==> config.mk <==
export PLATFORM = ihp-sg13g2
export DESIGN_NAME = mul_share_sched
export DESIGN_NICKNAME = d
export VERILOG_FILES = /design/src/rtl/mul_share_sched.sv
export SDC_FILE = /design/constraint.sdc
export NUM_CORES = 1
export LEC_CHECK = 0
export ABC_AREA = 1
export BUFFER_PORTS_ARGS = -buffer_cell sg13g2_buf_2
export CAP_MARGIN = 20
export CORE_MARGIN = 24
export CORE_UTILIZATION = 55
export DETAILED_ROUTE_END_ITERATION = 16
export PLACE_DENSITY_LB_ADDON = 0.1
export RECOVER_POWER = 25
export SETUP_SLACK_MARGIN = 0.02
export SYNTH_ARGS = -nofsm -noshare
export SYNTH_HDL_FRONTEND = slang
export SYNTH_SLANG_ARGS = --single-unit
==> constraint.sdc <==
create_clock -name clk -period 3.18 [get_ports clk]
set_input_delay 0.636 -clock clk [delete_from_list [all_inputs] [get_ports clk]]
set_output_delay 0.636 -clock clk [all_outputs]
set_load 0.05 [all_outputs]
==> src/rtl/mul_share_sched.sv <==
// rtl/mul_share_sched.sv - round-robin scheduler sharing one multiplier among NREQ requesters
module mul_share_sched #(
    parameter int WIDTH   = 8,
    parameter int NREQ    = 4,
    parameter int MUL_LAT = 2
) (
    input  logic                                clk,
    input  logic                                rst_n,
    input  logic [NREQ-1:0]                     req_valid,
    output logic [NREQ-1:0]                     req_ready,
    input  logic [NREQ-1:0][WIDTH-1:0]          req_a,
    input  logic [NREQ-1:0][WIDTH-1:0]          req_b,
    output logic [WIDTH-1:0]                    mul_in1,
    output logic [WIDTH-1:0]                    mul_in2,
    input  logic [2*WIDTH:0]                    mul_out,
    output logic                                resp_valid,
    input  logic                                resp_ready,
    output logic [$clog2(NREQ)-1:0]             resp_id,
    output logic [2*WIDTH-1:0]                  resp_data,
    output logic                                resp_ovf,
    output logic [15:0]                         op_count
);

    localparam int IDW = $clog2(NREQ);

    typedef enum logic [1:0] {
        IDLE = 2'd0,
        BUSY = 2'd1,
        RESP = 2'd2
    } state_t;

    state_t          state;
    state_t          state_next;
    logic [IDW-1:0]  rr_ptr;
    logic [3:0]      lat_cnt;
    logic            armed;
    logic            gnt_any;
    logic [IDW-1:0]  gnt_idx;
    logic            accept;
    logic            resp_hs;

    // First valid requester at or after rr_ptr, searching upward with wrap.
    // Iterating from the farthest offset down lets the nearest one win.
    always_comb begin
        int idx;
        idx     = 0;
        gnt_any = 1'b0;
        gnt_idx = '0;
        for (int i = NREQ - 1; i >= 0; i--) begin
            idx = int'(rr_ptr) + i;
            if (idx >= NREQ) begin
                idx = idx - NREQ;
            end
            if (req_valid[idx]) begin
                gnt_any = 1'b1;
                gnt_idx = IDW'(idx);
            end
        end
    end

    // Next-state logic and the one-hot accept strobe toward requesters.
    always_comb begin
        state_next = state;
        req_ready  = '0;
        accept     = 1'b0;
        case (state)
            IDLE: begin
                if (gnt_any && armed) begin
                    req_ready[gnt_idx] = 1'b1;
                    accept             = 1'b1;
                    state_next         = BUSY;
                end
            end
            BUSY: begin
                if (lat_cnt == 4'd1) begin
                    state_next = RESP;
                end
            end
            RESP: begin
                if (resp_ready) begin
                    state_next = IDLE;
                end
            end
            default: state_next = IDLE;
        endcase
    end

    assign resp_valid = (state == RESP);
    assign resp_hs    = resp_valid && resp_ready;

    // State register; armed keeps req_ready low in the cycle right after a reset edge.
    always_ff @(posedge clk) begin
        if (!rst_n) begin
            state <= IDLE;
            armed <= 1'b0;
        end else begin
            state <= state_next;
            armed <= 1'b1;
        end
    end

    // Operand capture, settle countdown, result capture and completion bookkeeping.
    always_ff @(posedge clk) begin
        if (!rst_n) begin
            rr_ptr    <= '0;
            lat_cnt   <= '0;
            mul_in1   <= '0;
            mul_in2   <= '0;
            resp_id   <= '0;
            resp_data <= '0;
            resp_ovf  <= 1'b0;
            op_count  <= '0;
        end else begin
            if (accept) begin
                mul_in1 <= req_a[gnt_idx];
                mul_in2 <= req_b[gnt_idx];
                resp_id <= gnt_idx;
                lat_cnt <= 4'(MUL_LAT);
            end
            if (state == BUSY) begin
                lat_cnt <= lat_cnt - 4'd1;
                if (lat_cnt == 4'd1) begin
                    resp_data <= mul_out[2*WIDTH-1:0];
                    resp_ovf  <= mul_out[2*WIDTH];
                end
            end
            if (resp_hs) begin
                rr_ptr   <= (resp_id == IDW'(NREQ - 1)) ? '0 : resp_id + IDW'(1);
                op_count <= op_count + 16'd1;
            end
        end
    end

endmodule

# Yosys cells after proc, flatten, opt, wreduce, memory -nomap -nowiden
# Cells that the tools add are included.
[op_classes]
order_cmp = 10
n_eq_ne = 7
add_sub_neg = 10
mux = 42
reduce_logical = 7
[op_table]
columns = ["cell", "count"]
rows = [
  ["32-bit by 4-bit < comparator with 1-bit output (second input constant)", 4],
  ["32-bit 2-to-1 mux", 4],
  ["8-bit binary-select mux with 2-bit select", 2],
  ["16-bit by 1-bit adder with 16-bit output (second input constant)", 1],
  ["1-bit 2-to-1 mux", 16],
  ["2-bit 2-to-1 mux", 8],
  ["4-bit 2-to-1 mux", 4],
  ["8-bit 2-to-1 mux", 2],
  ["3-bit by 3-bit subtractor with 4-bit output (second input constant)", 3],
  ["3-bit >= comparator (second input constant)", 3],
  ["1-bit binary-select mux with 2-bit select", 4],
  ["2-bit by 2-bit adder with 3-bit output (second input constant)", 2],
  ["2-bit case mux with 3 select lines", 1],
  ["2-bit equality test (second input constant)", 2],
  ["4-bit by 1-bit equality test with 1-bit output (second input constant)", 1],
  ["2-bit != test (second input constant)", 2],
  ["2-bit by 3-bit subtractor with 4-bit output (second input constant)", 1],
  ["4-bit by 1-bit subtractor with 4-bit output (second input constant)", 1],
  ["2-bit by 1-bit adder with 3-bit output (second input constant)", 1],
  ["2-bit by 3-bit >= comparator with 1-bit output (second input constant)", 1],
  ["1-bit logical AND", 3],
  ["2-bit by 3-bit < comparator with 1-bit output (second input constant)", 1],
  ["3-bit AND reduction", 1],
  ["2-bit by 1-bit adder with 2-bit output (second input constant)", 1],
  ["7 further kinds", 7],
]
[word_totals]
out_inout_bits = 56
wordCells = 86
inputBits = 88
ff_bits = 60

# Longest topological paths before layout
[depth]
ltp_word = 16
mapped_depth = 17
ltp_nobuf = 15

# Least setup slack after synthesis
# No wires, ideal clock.
[synth_path]
kind = "input to output"
from = "in req_valid[0]"
to = "out req_ready[0]"
required_ns = 2.544
arrival_time_ns = 1.808
cell_stages = 10
setup_slack_ns = 0.736
cell_sequence = "inv_1 o21ai_1 nand2_1 o21ai_1 nand2_1 nand3_1 nand2_1 buf_2 buf_2 nor3_1"
[synth_between]
elab_chain_cells = 13
[synth_rtl]
columns = ["item", "line", "text"]
rows = [
  ["start, declared", "9", "input logic [NREQ-1:0] req_valid,"],
  ["1-bit binary-select mux with 2-bit select", "54", "if (req_valid[idx]) begin"],
  ["1-bit 2-to-1 mux (not written as such) (2 in a row)", "54", ""],
  ["2-bit 2-to-1 mux (4 in a row)", "54", ""],
  ["2-bit by 3-bit < comparator with 1-bit output (not written as such) or 2-bit by 1-bit >= comparator with 1-bit output (tied branches)", "69", "req_ready[gnt_idx] = 1'b1;"],
  ["1-bit logical AND (not written as such)", "69", ""],
  ["1-bit 2-to-1 mux (not written as such)", "69", ""],
  ["1-bit demux with 2-bit select", "69", ""],
  ["4-bit 2-to-1 mux *", "68", "if (gnt_any && armed) begin"],
  ["4-bit 2-to-1 mux *", "66", "case (state)"],
  ["end, declared", "10", "output logic [NREQ-1:0] req_ready,"],
]
# Mark *: on every way between the ends. The rest lies on a longest branch, timed or not. The select of a mux whose other input is x is not followed.

# Worst setup path in the final report
[layout_path]
from = "in req_valid[0]"
to = "out req_ready[3]"
# Same word-level chain as after synthesis.

==> flow_summary_export.csv <==
group,metric,value,unit
min_path,holdPathEnd,"resp_data[11]",
placement,place_ws,0.697,ns
yosys,synth-main-ff-cell,"dfrbpq_1",
outcome,violations,"max-fanout violations",
floorplanning,start_util,57.7,%
final_layout,fillCellCount,504,
critical_path,crit_path_frequent_cell,"nand2_1",
route,drt_first_pass_iters,4,
critical_path,critPathSlowestCell,"buf_1",
route,ant_nets,0,
sta,slew-limit-headroom,78.8,%
sta,drv_fanout,1,
global_routing,grtUsageTotal,8.71,%
clocking,cts.path.max_buffers,2,
final_layout,final-seq-area,2940,µm²
critical_path,worst-path-buf-inv,4,
clocking,numClockSinks,60,
power,p_clk_share,31.2,%
placement,hpwl,12800,µm
power,power.switching,0.382,mW
final_layout,fin_nets,783,
critical_path,cp_cell_sequence,"buf_2, inv_1, o21ai_1, nand2_1, o21ai_1, nand2_1, nand2_1, nand2_1, nand2_1, buf_1, nand2_1, nor2_1, buf_2",
yosys,ys_top_cells_by_area,"dfrbpq_1, nand2_1, nor2_1",
yosys,synth_most_common_cell,"nand2_1",
yosys,syn_area_per_cell,13.4,µm²
yosys,syn_area,6270,µm²
clocking,clk_pin_slew,0.03,ns
power,seq_power_share,56.0,%
route,drt_iter0_drc,207,
route,wirelength,15300,µm
power,p_leak,201,nW
critical_path,reg2regPathDepth,14,
min_path,hp-start,"resp_data[11]",
critical_path,crit_arrival,1.86,ns
clocking,cts_tree,"built",
power,power.density,228,nW/µm²
floorplanning,num_io_pins,144,
floorplanning,tap_cells,0,
final_layout,fin_area,8410,µm²
sta,grt_setup_unrepaired,"false",
clocking,cts_buffers,17,
sta,max_freq,400,MHz
floorplanning,core_area,10900,µm²
yosys,synthCells,467,
critical_path,crit_type,"input port to output pin",
min_path,hold_path_class,"register to register",
critical_path,required,2.54,ns
critical_path,reg2reg_to,"mul_in2[1]",
power,power_frac_comb,12.8,%
route,drc,0,
run,maxCapViolations,0,
critical_path,slowest_delay,0.16,ns
yosys,yosysWarnings,1,
global_routing,grt_pass1_vias,3541,
critical_path,startpoint_type,"input port",
sta,setup_viol,0,
floorplanning,die_h,155,µm
critical_path,crit_path_end_kind,"output pin",
min_path,whs_path_depth,2,
global_routing,grt-ovfl-total,0,
yosys,ys_top_cells_by_count,"nand2_1, nor2_1, dfrbpq_1, inv_1, o21ai_1",
sta,clock_skew,0.00999,ns
route,wl_per_cell,22.0,µm
yosys,synth.distinct_cells,28,
yosys,ys_seq_elements,60,
floorplanning,placementRows,27,
sta,tightest_slew,0.532,ns
power,netSwitchingFraction,19.9,%
final_layout,fin_util,77.3,%
yosys,synth_top_cell_by_area,"dfrbpq_1",
global_routing,antenna_found_initial,0,
final_layout,syn2layout_area_growth,34.1,%
clocking,cts-htree-levels,4,
yosys,seq_area_frac_synth,46.8,%
route,drt-vias-per-instance,5.12,
floorplanning,die-area,24000,µm²
sta,fin_crit,2.50,ns
outcome,status,"finished with violations",
sta,slew_violations,0,
sta,post-route-period-util,78.5,%
global_routing,grt_max_degree,17,
clocking,post_cts_resized,0,
clocking,cts-root-buf,"buf_4",
final_layout,diodes,0,
critical_path,r2r_start,"rr_ptr[0]",
power,vdd_drop_max,2530,µV
clocking,postCtsHoldBufs,0,
power,p_int,1.53,mW
sta,post-route-worst-setup-slack,0.682,ns
critical_path,r2r_slack,1.11,ns
sta,hold_viol,0,
power,total_power,1.92,mW
critical_path,crit_family,"simple AND/OR/NAND/NOR gates",
route,num_vias,3572,
final_layout,drive_above_1_share,22.4,%
yosys,synth_top_area_share,46.8,%
placement,postPlaceCellArea,8030,µm²
global_routing,grt_pass1_wl,23400,µm
clocking,cts_setup_buffers,0,
placement,port_buffers,143,
placement,place_congestion,0.546,
critical_path,worstPathMaxFanout,8,
floorplanning,die_x,155,µm
clocking,clkLatencyLatePin,0.33,ns
sta,tns,0,ns
final_layout,multi_input_area,2830,µm²
## metal layers
metal | vias to the layer above | wire length (µm) | track usage [%]
Metal1 | 1931 | - | -
Metal2 | 1537 | 8850 | 24.3
Metal3 | 104 | 5850 | 11.9
Metal4 | 0 | 619 | 0.152
Metal5 | - | 0 | 0
## cells by family after synthesis
| kind of cell | after synthesis | synth area share (%) |
|---|---|---|
| other | 1 | 0.116 |
| buffers and inverters | 76 | 7.81 |
| DFF | 60 | 46.8 |
| and+or+nand+nor | 259 | 34.6 |
| xor gates and xnor gates | 3 | 0.694 |
| AOI/OAI and AO/OA | 68 | 9.98 |
## placed cells by master (no fill, tap or decap)
| cell | instances |
|---|---|
| a21o_1 | 1 |
| a21oi_1 | 25 |
| a21oi_2 | 1 |
| and2_1 | 2 |
| buf_1 | 45 |
| buf_2 | 129 |
| buf_4 | 1 |
| buf_8 | 16 |
| dfrbpq_1 | 60 |
| inv_1 | 53 |
| inv_2 | 1 |
| inv_4 | 2 |
| nand2_1 | 79 |
| nand2b_1 | 26 |
| nand2b_2 | 1 |
| nand3_1 | 17 |
| nand3b_1 | 13 |
| nand4_1 | 4 |
| nor2_1 | 76 |
| nor2b_1 | 3 |
| nor2b_2 | 2 |
| nor3_1 | 30 |
| nor3_2 | 3 |
| nor4_1 | 2 |
| o21ai_1 | 41 |
| or2_1 | 1 |
| tiehi | 60 |
| xnor2_1 | 1 |
| xor2_1 | 2 |
## how the worst max path moves through the flow
| stage | startpoint | endpoint | slack, ns | cells past startpoint |
|---|---|---|---|---|
| 4_1_cts | rr_ptr[0] | req_ready[3] | 0.67 | 13 |
| 2_1_floorplan | req_valid[0] | req_ready[0] | 0.74 | 10 |
| 5_1_grt | rr_ptr[0] | req_ready[3] | 0.47 | 13 |
| 3_5_place_dp | req_valid[0] | req_ready[3] | 0.70 | 13 |
| 6_report | req_valid[0] | req_ready[3] | 0.68 | 13 |
| 3_3_place_gp | req_valid[0] | req_ready[3] | 0.79 | 13 |
## metrics by stage
step	hold slack (ns)	cells
2_1_floorplan	0.282	526
3_3_place_gp	0.274	676
3_5_place_dp	0.279	676
4_1_cts	0.288	697
5_1_grt	0.302	697
6_report	0.286	697
## registers in the layout (all words and copies together), names as in the netlist, 2 cells and up
name       cells
op_count      16
resp_data     16
mul_in1        8
mul_in2        8
lat_cnt        4
resp_id        2
rr_ptr         2
state          2
## worst min-delay path, stage by stage, from the launching register on
cell and delay [ns]:
dfrbpq_1 0.17, inv_1 0.03, a21oi_1 0.05
## power by group through the flow
stage               clock [mW]  combinational (mW)  sequential (mW)
finish                   0.597               0.245             1.07
floorplan                    0               0.117             1.12
CTS                      0.607               0.246             1.07
global route             0.645               0.270             1.08
global placement             0               0.239             1.08
detailed placement           0               0.244             1.08
## area by class of cell
cell class,count,area share (%)
Timing Repair Buffer,174,17.8
Sequential cell,60,34.9
Clock inverter,4,0.259
Tie cell,60,5.18
Clock buffer,17,4.66
Inverter,52,3.52
Multi-Input combinational cell,330,33.6
Power figures use the tool's default switching activity.
